--- src/rtl/req_arbiter_8_if.sv ---
// Handshake bundle between eight requesters and the shared-resource arbiter.
// master = requester side, slave = arbiter side.
interface req_arbiter_8_if;
  logic [7:0] req;
  logic       done;
  logic [7:0] gnt;
  logic [2:0] gnt_id;
  logic       gnt_vld;
  logic       timeout;

  modport master (output req, done, input gnt, gnt_id, gnt_vld, timeout);
  modport slave  (input req, done, output gnt, gnt_id, gnt_vld, timeout);
endinterface

--- src/rtl/req_arbiter_8.sv ---
// Eight-requester arbiter with registered one-hot grant, explicit release and hold watchdog.
// Define REQ_ARB_RR_EN for round-robin selection; default build is fixed priority (index 0 highest).
module req_arbiter_8 #(
  parameter int MAX_HOLD = 16,
  parameter int CNT_W    = 8
) (
  input  logic          clk,
  input  logic          rst_n,
  req_arbiter_8_if.slave bus
);

  typedef enum logic {IDLE, GRANT} state_t;

  state_t           state_q;
  logic [7:0]       gnt_q, mask_q, mask_d, elig;
  logic [2:0]       gnt_id_q, win;
  logic             vld_q, timeout_q;
  logic [CNT_W-1:0] hold_cnt_q;
  logic             hit_lim, own_req, release_c, wdog_c;

  assign elig = bus.req & ~mask_q;

`ifdef REQ_ARB_RR_EN
  logic [2:0] lp_q;

  // Search upward from lp+1; descending scan so the nearest index is written last.
  always_comb begin
    logic [2:0] idx;
    win = '0;
    idx = '0;
    for (int k = 7; k >= 0; k--) begin
      idx = lp_q + 3'd1 + k[2:0];
      if (elig[idx]) win = idx;
    end
  end

  always_ff @(posedge clk or negedge rst_n)
    if (!rst_n)                          lp_q <= 3'd7;
    else if (state_q == IDLE && |elig)   lp_q <= win;
`else
  always_comb begin
    win = '0;
    for (int i = 7; i >= 0; i--)
      if (elig[i]) win = 3'(i);
  end
`endif

  assign hit_lim   = (MAX_HOLD != 0) && (hold_cnt_q == CNT_W'(MAX_HOLD - 1));
  assign own_req   = bus.req[gnt_id_q];
  assign release_c = bus.done || !own_req || hit_lim;
  // Watchdog only counts as a revoke when the grantee neither finished nor walked away.
  assign wdog_c    = (state_q == GRANT) && hit_lim && !bus.done && own_req;

  // A masked requester must drop req for one edge before it can compete again.
  always_comb begin
    mask_d = mask_q & bus.req;
    if (wdog_c) mask_d[gnt_id_q] = 1'b1;
  end

  always_ff @(posedge clk or negedge rst_n) begin
    if (!rst_n) begin
      state_q    <= IDLE;
      gnt_q      <= '0;
      gnt_id_q   <= '0;
      vld_q      <= 1'b0;
      timeout_q  <= 1'b0;
      hold_cnt_q <= '0;
      mask_q     <= '0;
    end else begin
      mask_q    <= mask_d;
      timeout_q <= wdog_c;
      case (state_q)
        IDLE: begin
          if (|elig) begin
            state_q    <= GRANT;
            gnt_q      <= 8'(1) << win;
            gnt_id_q   <= win;
            vld_q      <= 1'b1;
            hold_cnt_q <= '0;
          end
        end
        GRANT: begin
          if (release_c) begin
            state_q    <= IDLE;
            gnt_q      <= '0;
            gnt_id_q   <= '0;
            vld_q      <= 1'b0;
            hold_cnt_q <= '0;
          end else if (hold_cnt_q != '1) begin
            hold_cnt_q <= hold_cnt_q + 1'b1;
          end
        end
        default: state_q <= IDLE;
      endcase
    end
  end

  assign bus.gnt     = gnt_q;
  assign bus.gnt_id  = gnt_id_q;
  assign bus.gnt_vld = vld_q;
  assign bus.timeout = timeout_q;

endmodule

--- src/flat_wrapper.sv ---
// flat-port wrapper written by rule: the top's interface ports become plain ports
module req_arbiter_8_flat 
#(
  parameter int MAX_HOLD = 16,
  parameter int CNT_W    = 8
)
  (clk, rst_n, bus_req, bus_done, bus_gnt, bus_gnt_id, bus_gnt_vld, bus_timeout);
  req_arbiter_8_if bus_i ();
  input  logic clk;
  input  logic rst_n;
  input wire logic [$bits(bus_i.req)-1:0] bus_req;
  input wire logic [$bits(bus_i.done)-1:0] bus_done;
  output wire logic [$bits(bus_i.gnt)-1:0] bus_gnt;
  output wire logic [$bits(bus_i.gnt_id)-1:0] bus_gnt_id;
  output wire logic [$bits(bus_i.gnt_vld)-1:0] bus_gnt_vld;
  output wire logic [$bits(bus_i.timeout)-1:0] bus_timeout;
  assign bus_i.req = bus_req;
  assign bus_i.done = bus_done;
  assign bus_gnt = bus_i.gnt;
  assign bus_gnt_id = bus_i.gnt_id;
  assign bus_gnt_vld = bus_i.gnt_vld;
  assign bus_timeout = bus_i.timeout;
  req_arbiter_8 #(.MAX_HOLD(MAX_HOLD), .CNT_W(CNT_W)) u_core (.clk(clk), .rst_n(rst_n), .bus(bus_i));
endmodule
--- config.mk ---
export PLATFORM = ihp-sg13g2
export DESIGN_NAME = req_arbiter_8_flat
export DESIGN_NICKNAME = d
export VERILOG_FILES = /design/src/rtl/req_arbiter_8_if.sv /design/src/rtl/req_arbiter_8.sv /design/src/flat_wrapper.sv
export SDC_FILE = /design/constraint.sdc
export NUM_CORES = 1
export LEC_CHECK = 0
export BUFFER_PORTS_ARGS = -buffer_cell sg13g2_buf_2
export CAP_MARGIN = 20
export CORE_ASPECT_RATIO = 1.4
export CORE_MARGIN = 25
export CORE_UTILIZATION = 52
export CTS_CLUSTER_DIAMETER = 100
export DETAILED_ROUTE_END_ITERATION = 6
export PLACE_DENSITY_LB_ADDON = 0.2
export SLEW_MARGIN = 20
export SYNTH_ARGS = -nofsm -noshare
export SYNTH_HDL_FRONTEND = slang
export SYNTH_SLANG_ARGS = --single-unit
--- constraint.sdc ---
create_clock -name clk -period 1.2 [get_ports clk]
set_input_delay 0.24 -clock clk [delete_from_list [all_inputs] [get_ports clk]]
set_output_delay 0.24 -clock clk [all_outputs]
set_load 0.005 [all_outputs]
==> results of run 1 <==
==> cell usage after synthesis, drive strengths merged <==
| cell | n | area, um2 |
|---|---|---|
| nand3 | 8 | 72.6 |
| a22oi | 4 | 43.4 |
| nand3b | 4 | 50.8 |
| nand2b | 12 | 114 |
| a21oi | 11 | 99.8 |
| inv | 9 | 61.7 |
| and4 | 1 | 14.5 |
| nor2b | 11 | 99.8 |
| nor2 | 8 | 58.1 |
| and3 | 4 | 50.8 |
| dfrbpq | 30 | 1470 |
| or2 | 1 | 9.07 |
| a221oi | 1 | 14.5 |
| mux2 | 5 | 92.5 |
| or3 | 2 | 25.4 |
| buf | 4 | 56.2 |
| or4 | 2 | 32.7 |
| o21ai | 21 | 191 |
| nand2 | 15 | 109 |
| a21o | 13 | 165 |
| and2 | 3 | 27.2 |
| nand4 | 4 | 43.5 |
| nor3 | 7 | 70.8 |
| nor4 | 2 | 32.7 |
==> layout make-up <==
type | count | area share
sequential | 30 | 0.406
timing repair buffer | 64 | 0.147
clock inverter | 2 | 0.00300
inverter | 9 | 0.0175
multi-input combinational | 139 | 0.390
clock buffer | 9 | 0.0360
==> worst register-to-register path: cells and delay by family, from the launching register on <==
kind,cells,stage delay (ns)
compound gates,2,0.15
buf+inv,2,0.19
flops,1,0.20
mux,1,0.14
simple gates,2,0.42
==> kinds of logic after synthesis <==
group,count (synthesis),synth area share
AND/OR/NAND/NOR,84,0.270
AO/OA/AOI/OAI,50,0.171
flip-flops,30,0.489
buffers and inverters,13,0.0393
multiplexers,5,0.0308
==> metrics by stage <==
| stage | std cells | TNS (ns) | util | power (W) | worst slack [ns] |
|---|---|---|---|---|---|
| 2_1_floorplan | 182 | 0 | - | 0.00180 | 0.0262 |
| 3_3_place_gp | 241 | -0.659 | 0.630 | 0.00198 | -0.0474 |
| 3_5_place_dp | 241 | -1.20 | 0.630 | 0.00199 | -0.0709 |
| 4_1_cts | 252 | -0.0230 | 0.656 | 0.00251 | -0.0125 |
| 5_1_grt | 253 | -1.79 | 0.659 | 0.00262 | -0.0889 |
| 6_report | 253 | -0.198 | 0.659 | 0.00251 | -0.0270 |
==> worst max-delay path by stage <==
stage,startpoint,endpoint,slack [ns],depth (start not counted)
2_1_floorplan,u_core.bus.gnt_id[1],u_core.bus.gnt[2],0.03,7
3_3_place_gp,bus_req[6],u_core.hold_cnt_q[7],-0.05,8
3_5_place_dp,bus_req[4],u_core.bus.gnt[6],-0.07,8
4_1_cts,u_core.bus.gnt_id[1],u_core.bus.gnt[6],-0.01,8
5_1_grt,u_core.bus.gnt_id[1],u_core.mask_q[3],-0.09,7
6_report,u_core.bus.gnt_id[1],u_core.mask_q[4],-0.03,7
==> cell usage in the layout, fill, tap and decap left out, drive strengths merged, types with 4 or more instances in the layout <==
cell type,n
a21o,13
nand2,15
nor3,7
nand3b,4
o21ai,21
dfrbpq,30
mux2,5
nor2b,11
nor2,8
a21oi,11
and3,4
buf,73
nand3,8
nand2b,12
a22oi,4
nand4,4
inv,11
==> what timing repair did <==
action                                  in CTS  in global routing
setup buffers                                0                  1
resized for setup                            3                  2
endpoints found under the setup margin      28                 29
pin swaps                                    4                 13
==> where the power goes <==
part / switching, W / total, W / internal, W
combinational: 0.000247 / 0.000480 / 0.000232
sequential: 0.0000480 / 0.00151 / 0.00147
clock: 0.000233 / 0.000511 / 0.000278
total: 0.000528 / 0.00251 / 0.00198
==> flip-flops by register name (all words and copies together) (netlist names) <==
name,flops
u_core.bus.gnt_vld,1
u_core.state_q,1
u_core.bus.timeout,1
u_core.bus.gnt_id,3
u_core.hold_cnt_q,8
u_core.mask_q,8
u_core.bus.gnt,8
==> layer usage <==
layer	track usage	routed length, um	vias to the layer above
Metal5	0	0	-
Metal4	0.00147	343	0
Metal3	0.0754	2220	66
Metal2	0.170	3690	754
Metal1	-	-	818
==> results.sh, run 1 <==
export IMPL_syn_cell_area_um2=3000
export IMPL_setup_violations_final=15
export IMPL_skew_ns=0.00424
export IMPL_layout_drive_gt1_share=0.194
export IMPL_endpoint_kind="flop"
export IMPL_avgSynthCellArea_um2=16.5
export IMPL_whs_path_depth=3
export IMPL_worst_pin_slew_ns=0.234
export IMPL_violations="setup timing"
export IMPL_cp_max_fo=6
export IMPL_drtIter0Drc=138
export IMPL_coreArea_um2=5510
export IMPL_ff2ff_setup_slack_ns=-0.03
export IMPL_startpoint_type="flop"
export IMPL_min_period_ns=1.23
export IMPL_synth_fp_nets=193
export IMPL_drtAntennaViolNets=0
export IMPL_grt_pass1_vias=1560
export IMPL_num_fill_cells=288
export IMPL_ys_seq_elements=30
export IMPL_synth_warning_count=1
export IMPL_vias=1638
export IMPL_drv_fanout=0
export IMPL_drc=0
export IMPL_required_ns=1.29
export IMPL_min_path_type="input pin to flop"
export IMPL_p_leak_nw=133
export IMPL_cp_slowest_stage_delay_ns=0.29
export IMPL_h_tree_depth=3
export IMPL_grt_pass1_wl_um=10000
export IMPL_grtUsageTotal=0.0592
export IMPL_cts_tree="done"
export IMPL_die_area_um2=16000
export IMPL_rsz0062_at_grt="yes"
export IMPL_drv_slew=0
export IMPL_placed_area_um2=3470
export IMPL_fin_ws_ns=-0.0270
export IMPL_p_per_area_nw_per_um2=690
export IMPL_finalHoldViolCount=0
export IMPL_start_util=0.545
export IMPL_io_pins=24
export IMPL_multi_input_area_um2=1420
export IMPL_cts_sinks=30
export IMPL_num_rows=23
export IMPL_fp_dieW_um=114
export IMPL_place_congestion=0.510
export IMPL_holdPathEnd="u_core.mask_q[1]"
export IMPL_synthDistinctLibCells=31
export IMPL_cts_path_max_buffers=2
export IMPL_fin_crit_sh=1.02
export IMPL_fmax_mhz=815
export IMPL_path_clk_slew_ns=0.04
export IMPL_cap_violations=0
export IMPL_outcome="finished with violations"
export IMPL_rr_worst_depth=7
export IMPL_viasPerCell=6.47
export IMPL_reg2reg_to="u_core.mask_q[4]"
export IMPL_hold_ws_ns=0.221
export IMPL_nets=264
export IMPL_n_tap_cell=0
export IMPL_seq_area_um2=1470
export IMPL_die_h_um=140
export IMPL_clk_latency_ns=0.22
export IMPL_synth_seq_area_share=0.489
export IMPL_n_antenna_cell=0
export IMPL_critPathTopFamily="simple AND/OR/NAND/NOR gates"
export IMPL_peakVddDrop_v=0.00418
export IMPL_cp_slowest_cell="or4_2"
export IMPL_area_growth_pct=20.8
export IMPL_crit_chain="buf_1 -> mux2_2 -> and3_1 -> a221oi_1 -> buf_2 -> or4_2 -> o21ai_1"
export IMPL_arrival_ns=1.32
export IMPL_post_route_cell_area_um2=3630
export IMPL_cts_hold_fix_buffers=0
export IMPL_hold_start="bus_req[1]"
export IMPL_cts_root_buf="buf_4"
export IMPL_wl_per_cell_um=24.7
export IMPL_wl_um=6260
export IMPL_portBuffers=23
export IMPL_dr_pass1_iters=5
export IMPL_cts_made_buffers=9
export IMPL_relSlewSlack=0.906
export IMPL_antenna_found_initial=0
export IMPL_syn_inst=182
export IMPL_cp_buffers_inverters=2
export IMPL_dpl_hpwl_um=5100
export IMPL_grt_overflow_total=0
export IMPL_worstReg2RegStart="u_core.bus.gnt_id[1]"
export IMPL_path_class="flop to flop"
export IMPL_grt_max_degree=9
(Power assumes the default switching activity.)
==> inputs of run 2 (changes only) <==
--- a/config.mk
+++ b/config.mk
@@ -8,7 +8,7 @@
 export BUFFER_PORTS_ARGS = -buffer_cell sg13g2_buf_2
 export CAP_MARGIN = 20
 export CORE_ASPECT_RATIO = 1.4
-export CORE_MARGIN = 25
+export CORE_MARGIN = 20
 export CORE_UTILIZATION = 52
 export CTS_CLUSTER_DIAMETER = 100
 export DETAILED_ROUTE_END_ITERATION = 6
==> run 2 against run 1 <==
Against the previous run: the flow still finishes with violations (setup timing); count of clock-buffer cells in the layout did not move; worst hold slack improved by 0.021 ns; non-clock buffer count is 5 higher; highest routed layer unchanged.
==> results.sh, run 2 (synthesized netlist as in run 1, its figures left out) <==
export IMPL_rsz0062_at_grt="yes"
export IMPL_skew_ns=0.00392
export IMPL_path_class="flop to flop"
export IMPL_dr_pass1_iters=5
export IMPL_die_area_um2=13500
export IMPL_cp_slowest_stage_delay_ns=0.29
export IMPL_vias=1570
export IMPL_die_h_um=130
export IMPL_required_ns=1.29
export IMPL_grt_overflow_total=0
export IMPL_fmax_mhz=811
export IMPL_path_clk_slew_ns=0.04
export IMPL_fin_ws_ns=-0.0330
export IMPL_p_switching_w=0.000545
export IMPL_nets=269
export IMPL_grt_pass1_vias=1548
export IMPL_grt_max_degree=9
export IMPL_finalHoldViolCount=0
export IMPL_post_route_cell_area_um2=3680
export IMPL_cap_violations=0
export IMPL_drv_slew=0
export IMPL_worst_pin_slew_ns=0.238
export IMPL_dpl_hpwl_um=4860
export IMPL_cp_buffers_inverters=3
export IMPL_cts_hold_fix_buffers=0
export IMPL_cts_sinks=30
export IMPL_layout_commonest_cell="buf_1"
export IMPL_arrival_ns=1.32
export IMPL_fp_dieW_um=104
export IMPL_drtAntennaViolNets=0
export IMPL_clk_latency_ns=0.22
export IMPL_h_tree_depth=3
export IMPL_finalNonFillerCells=258
export IMPL_wl_metal2_um=3660
export IMPL_layout_drive_gt1_share=0.194
export IMPL_seq_area_um2=1470
export IMPL_cts_path_max_buffers=2
export IMPL_cp_max_fo=7
export IMPL_crit_chain="buf_2 -> inv_1 -> mux2_1 -> a221oi_1 -> buf_2 -> or4_2 -> o21ai_1"
export IMPL_wl_per_cell_um=23.0
export IMPL_hold_ws_ns=0.243
export IMPL_violations="setup timing"
export IMPL_io_pins=24
export IMPL_grtUsageTotal=0.0643
export IMPL_grt_pass1_wl_um=9410
export IMPL_n_tap_cell=0
export IMPL_coreArea_um2=5550
export IMPL_placed_area_um2=3490
export IMPL_startpoint_type="flop"
export IMPL_wl_um=5940
export IMPL_place_ws_ns=-0.104
export IMPL_min_period_ns=1.23
export IMPL_drc=0
export IMPL_drv_fanout=0
export IMPL_p_per_area_nw_per_um2=691
export IMPL_swShare=0.215
export IMPL_endpoint_kind="flop"
export IMPL_setup_violations_final=13
export IMPL_place_congestion=0.468
export IMPL_num_rows=23
export IMPL_peakVddDrop_v=0.00390
export IMPL_dp_cells=242
export IMPL_crit_top_cell="buf_2"
export IMPL_layout_common_cells="buf_1, buf_2, dfrbpq_1, o21ai_1, nand2_1"
export IMPL_drtIter0Drc=111
export IMPL_min_path_type="input pin to async pin"
export IMPL_critPathTopFamily="simple AND/OR/NAND/NOR gates"
export IMPL_cts_made_buffers=9
export IMPL_combPwrFrac=0.201
export IMPL_pwr_share_clk=0.204
export IMPL_viasPerCell=6.09
export IMPL_pwr_share_seq=0.595
export IMPL_n_antenna_cell=0
export IMPL_antenna_found_initial=0
export IMPL_cp_slowest_cell="or4_2"
export IMPL_fin_crit_sh=1.03
export IMPL_start_util=0.541
export IMPL_num_fill_cells=303
export IMPL_cts_tree="done"
export IMPL_p_int_w=0.00200
export IMPL_fin_util=0.663
export IMPL_multi_input_area_um2=1430
export IMPL_cts_root_buf="buf_4"
export IMPL_outcome="finished with violations"
export IMPL_area_growth_pct=22.5
export IMPL_portBuffers=23
export IMPL_wl_metal3_um=2140
export IMPL_wl_metal4_um=147
export IMPL_relSlewSlack=0.905
export IMPL_p_leak_nw=132
## run 2: final cells by class
| type | instances | area share |
|---|---|---|
| Clock buffer | 9 | 0.0355 |
| Timing Repair Buffer | 69 | 0.156 |
| Sequential cell | 30 | 0.400 |
| Multi-Input combinational cell | 139 | 0.388 |
| Clock inverter | 2 | 0.00296 |
| Inverter | 9 | 0.0168 |
## run 2: worst reg2reg max path: stages (launching register included)
cell	delay [ns]
dfrbpq_2	0.20
buf_2	0.09
inv_1	0.05
mux2_1	0.14
a221oi_1	0.09
buf_2	0.14
or4_2	0.29
o21ai_1	0.10
## run 2: power groups by stage
stage | Sequential [W] | Clock (W) | Combinational, W
after floorplan | 0.00153 | 0 | 0.000277
after global placement | 0.00152 | 0 | 0.000465
after detailed placement | 0.00153 | 0 | 0.000480
after CTS | 0.00151 | 0.000527 | 0.000503
after global routing | 0.00152 | 0.000568 | 0.000558
final | 0.00151 | 0.000520 | 0.000510
## run 2: stage by stage
stage,setup TNS [ns],total power [W]
after floorplan,0,0.00180
after global placement,-1.11,0.00199
after detailed placement,-2.03,0.00201
after CTS,-0.313,0.00254
after global routing,-2.45,0.00264
final,-0.249,0.00254
## run 2: worst paths after layout
kind                                            from                  to  slack (ns)  depth (start not counted)
min in group clk                          bus_req[6]    u_core.mask_q[6]        0.26                          4
worst min-delay path                           rst_n  u_core.bus.gnt_vld        0.24                          1
worst max-delay path            u_core.bus.gnt_id[1]    u_core.mask_q[5]       -0.03                          7
worst min register to register      u_core.mask_q[6]    u_core.mask_q[6]        0.29                          2
worst max register to register  u_core.bus.gnt_id[1]    u_core.mask_q[5]       -0.03                          7
max in group asynchronous                      rst_n    u_core.mask_q[6]        0.65                          2
## run 2: what timing repair did
| action | in CTS | in global routing |
|---|---|---|
| setup buffers | 5 | 0 |
| gates resized for setup | 2 | 3 |
| endpoints found under the setup margin | 28 | 30 |
| pin swaps | 10 | 14 |
## run 2: per-layer routing
metal	GRT usage	vias up	share of wire
Metal5	0	-	0
Metal4	0	0	0.025
Metal3	0.0814	39	0.36
Metal2	0.189	705	0.62
Metal1	-	826	-
==> inputs of run 3 (changes only) <==
==> constraint.sdc (replaced) <==
create_clock -name clk -period 1.07 [get_ports clk]
set_input_delay 0.214 -clock clk [delete_from_list [all_inputs] [get_ports clk]]
set_output_delay 0.214 -clock clk [all_outputs]
set_load 0.005 [all_outputs]
==> run 3 against run 2 <==
Against the previous run: the run still ends with setup timing unresolved; register-to-register slack worse by 0.20 ns; worst hold slack got worse by 0.028 ns; combinational power rose by 27%; wire length up 10%; setup slack got worse by 0.20 ns; critical path type unchanged; critical endpoint is now u_core.bus.gnt[3].
==> results.sh, run 3 (synthesized netlist as in run 1, its figures left out) <==
export IMPL_grt_max_degree=9
export IMPL_critPathTopFamily="compound AO/OA/AOI/OAI gates"
export IMPL_outcome="finished with violations"
export IMPL_grt_pass1_vias=1618
export IMPL_num_fill_cells=286
export IMPL_path_class="flop to flop"
export IMPL_wl_um=6550
export IMPL_die_area_um2=13500
export IMPL_start_util=0.541
export IMPL_setup_tns_ns=-5.32
export IMPL_worst_pin_slew_ns=0.238
export IMPL_violations="setup timing"
export IMPL_cp_slowest_cell="dfrbpq_2"
export IMPL_cts_sinks=30
export IMPL_rsz0062_at_grt="yes"
export IMPL_fin_ws_ns=-0.229
export IMPL_min_period_ns=1.30
export IMPL_place_congestion=0.477
export IMPL_finalHoldViolCount=0
export IMPL_fin_crit_sh=1.21
export IMPL_drtIter0Drc=136
export IMPL_n_tap_cell=0
export IMPL_viasPerCell=6.14
export IMPL_io_pins=24
export IMPL_layout_commonest_cell="buf_1"
export IMPL_required_ns=1.17
export IMPL_nets=285
export IMPL_endpoint_kind="flop"
export IMPL_relSlewSlack=0.905
export IMPL_dpl_hpwl_um=5190
export IMPL_crit_chain="mux2_1 -> mux2_1 -> a221oi_1 -> buf_4 -> o21ai_1 -> buf_4 -> a21o_1"
export IMPL_min_path_type="input pin to async pin"
export IMPL_coreArea_um2=5550
export IMPL_h_tree_depth=3
export IMPL_cp_slowest_stage_delay_ns=0.20
export IMPL_dr_pass1_iters=4
export IMPL_fmax_mhz=770
export IMPL_drc=0
export IMPL_p_per_area_nw_per_um2=772
export IMPL_dp_cells=256
export IMPL_n_antenna_cell=0
export IMPL_clk_latency_ns=0.22
export IMPL_area_growth_pct=28.7
export IMPL_grt_overflow_total=0
export IMPL_cts_made_buffers=9
export IMPL_drv_fanout=0
export IMPL_drtAntennaViolNets=0
export IMPL_path_clk_slew_ns=0.04
export IMPL_fp_dieW_um=104
export IMPL_die_h_um=130
export IMPL_p_total_w=0.00299
export IMPL_grt_pass1_wl_um=10100
export IMPL_cts_root_buf="buf_4"
export IMPL_cts_tree="done"
export IMPL_p_leak_nw=123
export IMPL_wl_per_cell_um=23.5
export IMPL_skew_ns=0.00816
export IMPL_num_rows=23
export IMPL_setup_violations_final=30
export IMPL_layout_drive_gt1_share=0.201
export IMPL_arrival_ns=1.40
export IMPL_drv_slew=0
export IMPL_antenna_found_initial=0
export IMPL_cts_path_max_buffers=2
export IMPL_grtUsageTotal=0.0690
export IMPL_startpoint_type="flop"
export IMPL_cp_max_fo=8
export IMPL_cap_violations=0
export IMPL_cp_buffers_inverters=2
export IMPL_vias=1712
export IMPL_peakVddDrop_v=0.00385
export IMPL_cts_hold_fix_buffers=0
export IMPL_layout_common_cells="buf_1, buf_2, dfrbpq_1, o21ai_1, nand2_1"
export IMPL_portBuffers=23
export IMPL_finalNonFillerCells=279
run 3: cell types whose count changed in the layout (fill, tap and decap cells not counted), sizes merged:
cell  before  now
buf       78   99
run 3: repair_timing:
action,in CTS,in global routing
gates resized for setup,1,5
pin swaps,10,9
setup endpoints to repair,29,30
setup buffers,2,5
run 3: worst paths after layout:
| kind | startpoint | to | slack [ns] | depth (start not counted) |
|---|---|---|---|---|
| worst min-delay path | rst_n | u_core.hold_cnt_q[0] | 0.22 | 1 |
| worst max-delay path | u_core.bus.gnt_id[1] | u_core.bus.gnt[3] | -0.23 | 7 |
| worst max register to register | u_core.bus.gnt_id[1] | u_core.bus.gnt[3] | -0.23 | 7 |
| max in group asynchronous | rst_n | u_core.mask_q[2] | 0.54 | 2 |
| min in group clk | bus_req[0] | u_core.mask_q[0] | 0.24 | 4 |
| worst min register to register | u_core.mask_q[0] | u_core.mask_q[0] | 0.29 | 2 |
run 3: cell type report:
cell class,count,area (um2),area share
inverters,9,61.7,0.0160
clock inverters,2,10.9,0.00282
clock buffers,14,167,0.0432
multi-input cells,139,1430,0.369
repair buffers,85,728,0.188
flip-flops and latches,30,1470,0.381
run 3: layer usage:
layer,global-route usage,wire (um)
Metal5,0,0
Metal4,0,397
Metal3,0.0843,2230
Metal2,0.207,3920
run 3: through the flow:
stage / hold WS [ns] / utilization / cell area (um2) / setup slack (ns)
3_5_place_dp: 0.288 / 0.650 / 3610 / -0.245
5_1_grt: 0.207 / 0.697 / 3870 / -0.263
6_report: 0.215 / 0.697 / 3870 / -0.229
4_1_cts: 0.217 / 0.686 / 3810 / -0.219
2_1_floorplan: 0.265 / - / 3010 / -0.0327
3_3_place_gp: 0.279 / 0.650 / 3610 / -0.149
run 3: where the power goes:
group          switching (W)  internal [W]
combinational       0.000318      0.000332
sequential         0.0000428       0.00164
clock               0.000284      0.000365
total               0.000645       0.00234
